$ cat config.mk
export PLATFORM = asap7
export DESIGN_NAME = fifo_read_drain
export DESIGN_NICKNAME = d
export VERILOG_FILES = /design/src/rtl/fifo_read_drain.sv
export SDC_FILE = /design/constraint.sdc
export NUM_CORES = 1
export LEC_CHECK = 0
export BUFFER_PORTS_ARGS = -buffer_cell BUFx2_ASAP7_75t_R
export CAP_MARGIN = 20
export CORE_ASPECT_RATIO = 1.5
export CORE_MARGIN = 1.5
export CORE_UTILIZATION = 43
export CORNER = BC
export DETAILED_ROUTE_END_ITERATION = 16
export HOLD_SLACK_MARGIN = 5.0
export PLACE_DENSITY = 0.67
export SETUP_SLACK_MARGIN = 10.0
export SLEW_MARGIN = 30
export SYNTH_ARGS = -nofsm -noshare
export SYNTH_HDL_FRONTEND = slang
export SYNTH_SLANG_ARGS = --single-unit
$ cat constraint.sdc
# times in ps, capacitances in fF
create_clock -name CLK -period 180 [get_ports CLK]
set_input_delay 9 -clock CLK [delete_from_list [all_inputs] [get_ports CLK]]
set_output_delay 9 -clock CLK [all_outputs]
set_load 3 [all_outputs]
$ cat src/rtl/fifo_read_drain.sv
// Read-side drain controller for an asynchronous FIFO: synchronises EMPTY, issues one R_EN
// pulse per word, and hands captured words to the consumer through a 2-entry skid buffer.
module fifo_read_drain #(
    parameter int unsigned P_DATA_WIDTH   = 8,
    parameter int unsigned P_SYNC_STAGES  = 2,
    parameter int unsigned P_PULSE_CYCLES = 2,
    parameter int unsigned P_CNT_WIDTH    = 16
) (
    input  logic                    CLK,
    input  logic                    RST_n,
    input  logic                    DRAIN_EN,
    input  logic                    FIFO_EMPTY,
    input  logic [P_DATA_WIDTH-1:0] FIFO_DATA,
    output logic                    FIFO_R_EN,
    output logic [P_DATA_WIDTH-1:0] OUT_DATA,
    output logic                    OUT_VALID,
    input  logic                    OUT_READY,
    output logic [P_CNT_WIDTH-1:0]  RD_COUNT,
    output logic                    BUSY
);

    typedef enum logic [1:0] {StIdle, StPulse, StHoldoff} state_e;

    localparam logic [2:0] PulseLast = 3'(P_PULSE_CYCLES - 1);
    localparam logic [2:0] HoldLast  = 3'(P_SYNC_STAGES);

    state_e                    state_q, state_d;
    logic [2:0]                tcnt_q, tcnt_d;
    logic                      r_en_q, r_en_d;
    logic [P_SYNC_STAGES-1:0]  sync_q;
    logic                      empty_s;
    logic                      start;
    logic                      capture;
    logic                      pop;
    logic [1:0]                skid_cnt_q, skid_cnt_d;
    logic [P_DATA_WIDTH-1:0]   head_q, head_d;
    logic [P_DATA_WIDTH-1:0]   tail_q, tail_d;
    logic [P_CNT_WIDTH-1:0]    rd_count_q, rd_count_d;

    // Reset to all ones so EMPTY reads as asserted until the real flag has propagated.
    always_ff @(posedge CLK or negedge RST_n) begin
        if (!RST_n) begin
            sync_q <= '1;
        end else begin
            sync_q <= {sync_q[P_SYNC_STAGES-2:0], FIFO_EMPTY};
        end
    end

    assign empty_s = sync_q[P_SYNC_STAGES-1];

    always_ff @(posedge CLK or negedge RST_n) begin
        if (!RST_n) begin
            state_q <= StIdle;
            tcnt_q  <= '0;
            r_en_q  <= 1'b0;
        end else begin
            state_q <= state_d;
            tcnt_q  <= tcnt_d;
            r_en_q  <= r_en_d;
        end
    end

    always_comb begin
        state_d = state_q;
        tcnt_d  = tcnt_q;
        case (state_q)
            StIdle: begin
                if (start) begin
                    state_d = StPulse;
                    tcnt_d  = '0;
                end
            end
            StPulse: begin
                if (tcnt_q == PulseLast) begin
                    state_d = StHoldoff;
                    tcnt_d  = '0;
                end else begin
                    tcnt_d = tcnt_q + 3'd1;
                end
            end
            StHoldoff: begin
                // Gives the post-pop EMPTY time to traverse the synchroniser.
                if (tcnt_q == HoldLast) begin
                    state_d = StIdle;
                    tcnt_d  = '0;
                end else begin
                    tcnt_d = tcnt_q + 3'd1;
                end
            end
            default: begin
                state_d = StIdle;
                tcnt_d  = '0;
            end
        endcase
        r_en_d = (state_d == StPulse);
    end

    always_comb begin
        start     = DRAIN_EN && !empty_s && (skid_cnt_q != 2'd2);
        capture   = (state_q == StPulse) && (tcnt_q == PulseLast);
        BUSY      = (state_q != StIdle);
        FIFO_R_EN = r_en_q;
    end

    assign pop = (skid_cnt_q != 2'd0) && OUT_READY;

    always_comb begin
        head_d     = head_q;
        tail_d     = tail_q;
        skid_cnt_d = skid_cnt_q;
        rd_count_d = rd_count_q;
        case ({capture, pop})
            2'b10: begin
                if (skid_cnt_q == 2'd0) head_d = FIFO_DATA;
                else                    tail_d = FIFO_DATA;
                skid_cnt_d = skid_cnt_q + 2'd1;
            end
            2'b01: begin
                if (skid_cnt_q == 2'd2) head_d = tail_q;
                skid_cnt_d = skid_cnt_q - 2'd1;
            end
            2'b11: begin
                // Simultaneous push and pop keeps the occupancy and the FIFO order.
                if (skid_cnt_q == 2'd1) begin
                    head_d = FIFO_DATA;
                end else begin
                    head_d = tail_q;
                    tail_d = FIFO_DATA;
                end
            end
            default: ;
        endcase
        if (pop) rd_count_d = rd_count_q + P_CNT_WIDTH'(1);
    end

    always_ff @(posedge CLK or negedge RST_n) begin
        if (!RST_n) begin
            head_q     <= '0;
            tail_q     <= '0;
            skid_cnt_q <= '0;
            rd_count_q <= '0;
        end else begin
            head_q     <= head_d;
            tail_q     <= tail_d;
            skid_cnt_q <= skid_cnt_d;
            rd_count_q <= rd_count_d;
        end
    end

    assign OUT_DATA  = head_q;
    assign OUT_VALID = (skid_cnt_q != 2'd0);
    assign RD_COUNT  = rd_count_q;

endmodule
==> results of run 1 <==
-- state kept, by name, indices dropped and copies added, names as in the netlist --
name and count:
state_q 2, tail_q 8, sync_q 2, RD_COUNT 16
tcnt_q 3, skid_cnt_q 2, OUT_DATA 8
-- final cells by class --
class,instances,area (µm²),share of cell area
Tie cell,41,1.79,0.0401
Tap cell,76,2.22,0.0495
Clock inverter,1,0.0729,0.00163
Timing Repair Buffer,112,9.30,0.208
Inverter,36,1.66,0.0371
Clock buffer,7,0.612,0.0137
Multi-Input combinational cell,115,13.6,0.303
Sequential cell,41,15.5,0.347
-- power groups by stage --
stage	clock (mW)	sequential [mW]	combinational, mW
after global routing	0.198	0.623	0.918
final	0.186	0.613	0.875
after global placement	0	0.615	0.798
after floorplan	0	0.623	0.543
after detailed placement	0	0.617	0.802
after CTS	0.189	0.609	0.851
-- worst max-delay path by stage --
stage,endpoint,slack (ps)
global route,RD_COUNT[15],-14
finish,RD_COUNT[15],-10
CTS,RD_COUNT[15],-13
floorplan,RD_COUNT[15],-17
global placement,RD_COUNT[15],-8
detailed placement,RD_COUNT[15],-11
-- stage by stage --
stage                      util  std cells  setup TNS, ps
final                     0.631        429          -28.9
after global routing      0.631        429          -80.3
after CTS                 0.619        422          -35.5
after detailed placement  0.566        378          -18.6
after global placement    0.566        378          -12.2
after floorplan               -        240          -98.0
-- cells in the final DEF (no fill, tap or decap), drive strengths merged, types with 8 or more instances in the layout --
cell type,synthesis,routed
XNOR2,14,14
INV,36,37
TIEHI,1,41
OA22,8,8
OA21,14,14
DFFASRHQN,41,41
NAND2,19,19
BUF,7,119
OR3,8,8
AO21,10,10
-- per-layer routing --
metal	global-route usage	share of wire
M2	0.116	0.37
M3	0.121	0.53
M7	0	0
M5	0.0230	0.040
M6	0	0
M4	0.0210	0.058
-- worst reg2reg max path, delay by kind of cell, from the launching register on --
family | cells | stage delay (ps)
flip-flops | 1 | 49
AND/OR/NAND/NOR | 4 | 111
XOR/XNOR | 1 | 17
-- cell families after synthesis --
logic type | count (synthesis) | synth area share
simple gates | 54 | 0.168
compound gates | 47 | 0.178
buf+inv | 43 | 0.0792
flops | 41 | 0.500
xor+xnor | 14 | 0.0736
other cells | 1 | 0.00141
-- timing repair --
item	4_1_cts	5_1_grt
setup buffers	8	4
endpoints found under the setup margin	26	28
resized for setup	8	7
hold buffers	27	4
gates cloned	1	0
endpoints found under the hold margin	45	7
pin swaps	10	7
==> results.toml, run 1 <==
[timing]
relSlewSlack = 0.733
hold_violations = 0
setup_ws_ps = -10.5
worst_pin_slew_ps = 85.4
skew_ps = 3.66
finalCritPeriodShare = 1.06
drv_slew = 0
setup_viol_count_final = 7
rsz0062_at_grt = "true"
period_minus_slack_ps = 190
max_clock_freq_ghz = 5.25
hold_slack_ps = 6.73

[place]
portBuffers = 39
place_area_um2 = 40.1
dpl.hpwl_um = 442
post-place-ws_ps = -10.6
gp_congestion = 0.561

[clocking]
clk_pin_slew_ps = 28
cts-buffers-inserted = 5
clk_latency_ps = 40
clockBufferDepth = 2
cts.sinks = 41
cts_tree = "done"
root_buffer = "BUFx2"
h-tree-depth = 2

[synthesis]
ys_types = 32
synth_area_um2 = 31.1
synth_top_area_frac = 0.500
yosysTopAreaCell = "DFFASRHQNx1"
syn-mean-instance-area_um2 = 0.155
synth_cells = 200
yosys_warnings = 1
ys_ff_latch = 41
seq_area_frac_synth = 0.500
synth_flop_cell = "DFFASRHQNx1"
synthMostInstantiatedCell = "DFFASRHQNx1"
async_flop_share = 1.00
synth_area_leaders = "DFFASRHQNx1 (50%), XNOR2x2 (5.7%), NAND2x1 (5.3%), INVx1 (4.8%), OA21x2 (4.6%)"
synth_top_cells_by_count = "DFFASRHQNx1 (41), INVx1 (34), NAND2x1 (19)"

[job]
maxCapViolCount = 0

[global_route]
grt_max_degree = 26
grt-ovfl-total = 0
grt_usage = 0.0577
grt_pass1_wl_um = 994
first_global_vias = 2178

[drt]
wl_m3_um = 318
drt-total-wl_um = 601
viasPerCell = 5.36
drc = 0
first_pass_iters = 3
first_iter_violations = 23
vias = 2300
m4_length_um = 35
wl_m2_um = 223
ant_nets = 0
wl_per_cell_um = 1.40

[pwr]
p_per_area_nw_per_um2 = 37400
internal-power_mw = 1.06
power_switching_uw = 610
power.leakage_nw = 25.7
swShare = 0.364
p_seq_frac = 0.366
totalPowerFinal_mw = 1.67
clkPwrFrac = 0.111
ir_worst_vdd_uv = 8370
p_comb_frac = 0.523

[die]
coreArea_um2 = 70.9
die_w_um = 9.94
ioPinCount = 40
dieHeight_um = 13.4
dieArea_um2 = 133
start_util = 0.439
num_rows = 38

[critical_path]
critPathBufInv = 0
startpoint_type = "flip-flop"
crit_family = "simple AND/OR/NAND/NOR gates"
critPathLaunch = "skid_cnt_q[1]"
cp_max_fo = 4
cp_cell_sequence = "AND2x4 > OR4x2 > OR5x1 > NOR2x1 > XNOR2x1"
cp.arrival_ps = 217
cp_data_required_time_ps = 207
crit_type = "reg -> reg"
rrSetupSlack_ps = -10
path_depth = 5
r2r-start = "skid_cnt_q[1]"
r2r-end = "RD_COUNT[15]"
end_kind = "flip-flop"
critical-path-slowest-cell = "DFFASRHQNx1"
reg2regPathDepth = 5
slowest_delay_ps = 49

[finish]
diodes = 0
nets = 365
fin_area_um2 = 44.8
fill_cells = 375
syn_to_final_growth_pct = 43.9
drive_above_1_share = 0.541

[hold_path]
worstHoldPathCells = 4
hold_start = "FIFO_DATA[4]"
hp-class = "in -> reg"
whs_endpoint = "tail_q[4]"

[outcome]
violations = "negative setup slack"
status = "complete, but fails checks"
(Power assumes the default switching activity.)
==> run 2: changes to the inputs <==
- BUFFER_PORTS_ARGS: -buffer_cell BUFx2_ASAP7_75t_R -> default
- CTS_CLUSTER_DIAMETER: default -> 5
- DONT_BUFFER_PORTS: default -> 1
- GPL_ROUTABILITY_DRIVEN: default -> 1
- PLACE_DENSITY: 0.67 -> default
==> run 2 against run 1 <==
Compared with the run above:
- the flow still finishes with violations (negative setup slack)
- clock skew shrank 0.35 ps
- clock power is essentially flat
- first-iteration DRC count shrank 8.7%
- non-clock buffer count shrank 29
- maximum frequency grew 3.0%
- count of clock-buffer cells in the layout is the same
- design area shrank 5.5%
- critical endpoint is now RD_COUNT[11]
- largest cell class unchanged
- largest power group unchanged
- highest routed layer unchanged
==> results.toml, run 2 (same netlist as run 1, synthesis figures left out) <==
[outcome]
status = "complete, but fails checks"
violations = "negative setup slack"

[drt]
drc = 0
first_iter_violations = 21
vias = 2201
drt-total-wl_um = 609
wl_per_cell_um = 1.52
first_pass_iters = 4
viasPerCell = 5.50
ant_nets = 0

[global_route]
grt-ovfl-total = 0
grt_usage = 0.0583
grt_pass1_wl_mm = 1.01
grt_max_degree = 37
first_global_vias = 2201

[clocking]
cts.sinks = 41
clk_latency_ps = 39
h-tree-depth = 2
clockBufferDepth = 2
cts_tree = "done"
root_buffer = "BUFx2"
cts-buffers-inserted = 5
clk_pin_slew_ps = 26

[timing]
relSlewSlack = 0.631
rsz0062_at_grt = "true"
hold_slack_ps = 6.19
hold_violations = 0
skew_ps = 3.30
drv_slew = 0
worst_pin_slew_ps = 118
max_clock_freq_ghz = 5.41
period_minus_slack_ps = 185
setup_ws_ps = -4.97
setup_viol_count_final = 2
finalCritPeriodShare = 1.03

[finish]
final_cell_mix = "BUFx2 (48), DFFASRHQNx1 (41), TIEHIx1 (41), BUFx3 (35), INVx1 (32)"
syn_to_final_growth_pct = 36.0
fill_cells = 393
drive_above_1_share = 0.478
diodes = 0
nets = 336
layoutNonFillerInstCount = 400
layout_commonest_cell = "BUFx2"
largest_reg_flops = 16

[die]
dieArea_um2 = 133
num_rows = 38
die_w_um = 9.94
coreArea_um2 = 70.9
ioPinCount = 40
dieHeight_um = 13.4
start_util = 0.439

[pwr]
power_switching_uw = 588
clkPwrFrac = 0.115
p_comb_frac = 0.502
totalPowerFinal_mw = 1.59
swShare = 0.370
ir_worst_vdd_uv = 7130
internal-power_mw = 1.00
p_per_area_nw_per_um2 = 37600
p_seq_frac = 0.383
power.leakage_nw = 23.7

[critical_path]
critical-path-slowest-cell = "DFFASRHQNx1"
slowest_delay_ps = 46
crit_path_frequent_cell = "OR3x1"
crit_type = "reg -> reg"
startpoint_type = "flip-flop"
cp_data_required_time_ps = 207
end_kind = "flip-flop"
rrSetupSlack_ps = -5
cp_cell_sequence = "OR3x1 > OR4x1 > BUFx3 > OR3x1 > OR2x2 > XNOR2x1"
cp.arrival_ps = 212
cp_max_fo = 4

[hold_path]
hp-class = "in -> reg"

[place]
gp_congestion = 0.551
portBuffers = 0
dpl.cell_count = 338
dpl.hpwl_um = 439

[job]
maxCapViolCount = 0
[run 2: changes by cell type in the layout (fill, tap and decap cells not counted), moves of 3 or more]
cell     delta
BUFx2      -28
NAND2x2     -3
NAND2x1     +3
BUFx6f      -3
[run 2: power groups by stage]
| stage | combinational [mW] | clock [mW] | sequential, mW |
|---|---|---|---|
| 6_report | 0.798 | 0.183 | 0.609 |
| 5_1_grt | 0.834 | 0.196 | 0.618 |
| 4_1_cts | 0.776 | 0.188 | 0.607 |
| 3_5_place_dp | 0.702 | 0 | 0.616 |
| 3_3_place_gp | 0.700 | 0 | 0.614 |
| 2_1_floorplan | 0.543 | 0 | 0.623 |
[run 2: layout make-up]
cell class | instances | area, µm² | area share
well taps | 76 | 2.22 | 0.0524
tie cells | 41 | 1.79 | 0.0424
inverters | 36 | 1.63 | 0.0386
clock inverters | 1 | 0.0729 | 0.00172
flip-flops and latches | 41 | 15.5 | 0.368
multi-input cells | 115 | 13.4 | 0.317
repair buffers | 83 | 7.00 | 0.166
clock buffers | 7 | 0.612 | 0.0145
[run 2: stage by stage]
step                setup WS (ps)  instance area [µm²]   util  TNS (ps)
global route                -11.1                 42.3  0.596     -52.2
finish                      -4.97                 42.3  0.596     -9.57
global placement            -2.27                 37.1  0.523     -3.88
floorplan                   -17.1                 33.1      -     -98.0
CTS                         -6.59                 41.4  0.584     -11.5
detailed placement          -2.67                 37.1  0.523     -4.80
[run 2: worst paths after layout]
kind / from / end / cells after the start
min reg2reg: sync_q[0] / sync_q[1] / 1
max in group asynchronous: RST_n / OUT_DATA[3] / 4
max: RD_COUNT[3] / RD_COUNT[11] / 6
min: OUT_READY / OUT_DATA[7] / 4
min in group asynchronous: RST_n / tail_q[5] / 3
max reg2reg: RD_COUNT[3] / RD_COUNT[11] / 6
[run 2: timing repair]
action / in CTS / in global routing
gates cloned: 1 / 0
hold buffers: 36 / 5
resized for setup: 2 / 7
endpoints found under the hold margin: 65 / 10
endpoints found under the setup margin: 24 / 28
pin swaps: 9 / 10
setup buffers: 9 / 3
[run 2: critical path: cells and delay by family, from the launching register on]
family                 cells  cell delay (ps)
AND/OR/NAND/NOR            4               99
flip-flops                 1               46
buffers and inverters      1               18
XOR/XNOR                   1                9
[run 2: metal layers]
layer / track usage / wire length [µm] / up-vias
M5: 0.0211 / 24 / 0
M7: 0 / 0 / -
M1: - / - / 855
M4: 0.0204 / 45 / 30
M6: 0 / 0 / 0
M2: 0.111 / 212 / 1215
M3: 0.130 / 327 / 101
==> run 3: changes to the inputs <==
- SKIP_CTS_REPAIR_TIMING: default -> 1
==> run 3 against run 2 <==
Compared with the run above:
- the run still ends with negative setup slack unresolved
- sequential share of layout area rose by 0.31 points
- total power fell by 1.4%
- via count fell by 0.68%
- register-to-register slack barely moved
- combinational power fell by 2.9%
- worst setup slack got worse by 0.58 ps
- critical path type unchanged
- critical path depth did not move
- die area did not move
- global-route usage fell by 0.41 points
- clock skew fell by 0.13 ps
- critical endpoint unchanged
- clock power barely moved
- count of clock-buffer cells in the layout did not move
==> results.toml, run 3 (same netlist as run 1, synthesis figures left out) <==
[outcome]
status = "complete, but fails checks"
violations = "negative setup slack"

[pwr]
internal-power_uw = 983
power.leakage_nw = 23.5
totalPowerFinal_mw = 1.57
clkPwrFrac = 0.116
ir_worst_vdd_uv = 7100
p_seq_frac = 0.389
p_per_area_nw_per_um2 = 37400
p_comb_frac = 0.494
power_switching_uw = 585
swShare = 0.373

[drt]
wl_m3_um = 318
first_pass_iters = 2
wl_m2_um = 213
vias = 2186
m4_length_um = 40
drc = 0
first_iter_violations = 15
dr.max_layer_used = "M5"
viasPerCell = 5.52
drt-total-wl_um = 596
ant_nets = 0
wl_per_cell_um = 1.51

[critical_path]
end_kind = "flip-flop"
cp_data_required_time_ps = 207
cp_cell_sequence = "OR3x1 > OR4x1 > BUFx3 > OR3x1 > OR2x2 > XNOR2x1"
critical-path-slowest-cell = "DFFASRHQNx1"
crit_type = "reg -> reg"
startpoint_type = "flip-flop"
crit_family = "simple AND/OR/NAND/NOR gates"
slowest_delay_ps = 46
cp.arrival_ps = 212
cp_max_fo = 4
crit_path_frequent_cell = "OR3x1"
critPathBufInv = 1

[finish]
diodes = 0
regArea_um2 = 15.5
final_cell_mix = "BUFx2 (48), DFFASRHQNx1 (41), TIEHIx1 (41), INVx1 (32), BUFx3 (32)"
largest_reg_flops = 16
syn_to_final_growth_pct = 34.8
fill_cells = 394
drive_above_1_share = 0.478
nets = 332
multiInputGateArea_um2 = 13.5
layout_commonest_cell = "BUFx2"

[timing]
setup_viol_count_final = 3
rsz0062_at_grt = "true"
finalCritPeriodShare = 1.03
period_minus_slack_ps = 186
worst_pin_slew_ps = 133
skew_ps = 3.17
max_clock_freq_ghz = 5.39
drv_slew = 0
hold_violations = 0
setup_ws_ps = -5.56
tns_ps = -10.3
relSlewSlack = 0.585

[die]
num_rows = 38
coreArea_um2 = 70.9
dieHeight_um = 13.4
start_util = 0.439
die_w_um = 9.94
dieArea_um2 = 133
ioPinCount = 40

[place]
gp_congestion = 0.551
dpl.hpwl_um = 439
portBuffers = 0

[hold_path]
hp-class = "in -> reg"

[clocking]
cts_tree = "done"
clk_latency_ps = 39
clk_pin_slew_ps = 27
cts.sinks = 41
h-tree-depth = 2
root_buffer = "BUFx2"
cts-buffers-inserted = 5
clockBufferDepth = 2

[global_route]
grt_max_degree = 42
grt_usage = 0.0542
first_global_vias = 1952
grt_pass1_wl_um = 922
grt-ovfl-total = 0

[job]
maxCapViolCount = 0
[run 3: cell count changes in the layout (fill, tap and decap cells not counted), sizes merged]
cell / previous run / this run
BUF: 90 / 86
[run 3: worst paths after layout]
path	startpoint	to	slack, ps	cells after the start
worst max-delay path	RD_COUNT[3]	RD_COUNT[11]	-6	6
worst min-delay path	FIFO_DATA[4]	tail_q[4]	7	4
worst max register to register	RD_COUNT[3]	RD_COUNT[11]	-6	6
worst min register to register	sync_q[0]	sync_q[1]	32	1
max in group asynchronous	RST_n	sync_q[0]	110	3
min in group asynchronous	RST_n	tail_q[5]	12	3
[run 3: cell type report]
cell class / instances / share of cell area
Clock buffer: 7 / 0.0146
Clock inverter: 1 / 0.00174
Inverter: 36 / 0.0389
Multi-Input combinational cell: 115 / 0.321
Sequential cell: 41 / 0.371
Tap cell: 76 / 0.0529
Tie cell: 41 / 0.0428
Timing Repair Buffer: 79 / 0.157
[run 3: per-layer routing]
metal  up-vias  global-route usage
M5           0              0.0220
M4          31              0.0238
M1         847                   -
M7           -                   0
M2        1209               0.103
M6           0                   0
M3          99               0.116
[run 3: power groups by stage]
stage	sequential [mW]	combinational, mW	clock (mW)
after floorplan	0.623	0.543	0
after global placement	0.614	0.700	0
after detailed placement	0.616	0.702	0
after CTS	0.605	0.705	0.188
after global routing	0.620	0.811	0.196
final	0.610	0.775	0.183
[run 3: worst register-to-register path: cells and delay by family, from the launching register on]
kind / cells / stage delay (ps)
flip-flops: 1 / 46
buffers and inverters: 1 / 19
AND/OR/NAND/NOR: 4 / 99
XOR/XNOR: 1 / 9
[run 3: stage by stage]
stage	hold WS [ps]	cells	worst slack, ps	area (µm²)	util
5_1_grt	5.09	396	-11.7	41.9	0.591
3_5_place_dp	-7.08	338	-2.67	37.1	0.523
6_report	7.48	396	-5.56	41.9	0.591
3_3_place_gp	-6.96	338	-2.27	37.1	0.523
4_1_cts	-53.0	346	-7.05	37.7	0.532
2_1_floorplan	-16.8	240	-17.1	33.1	-
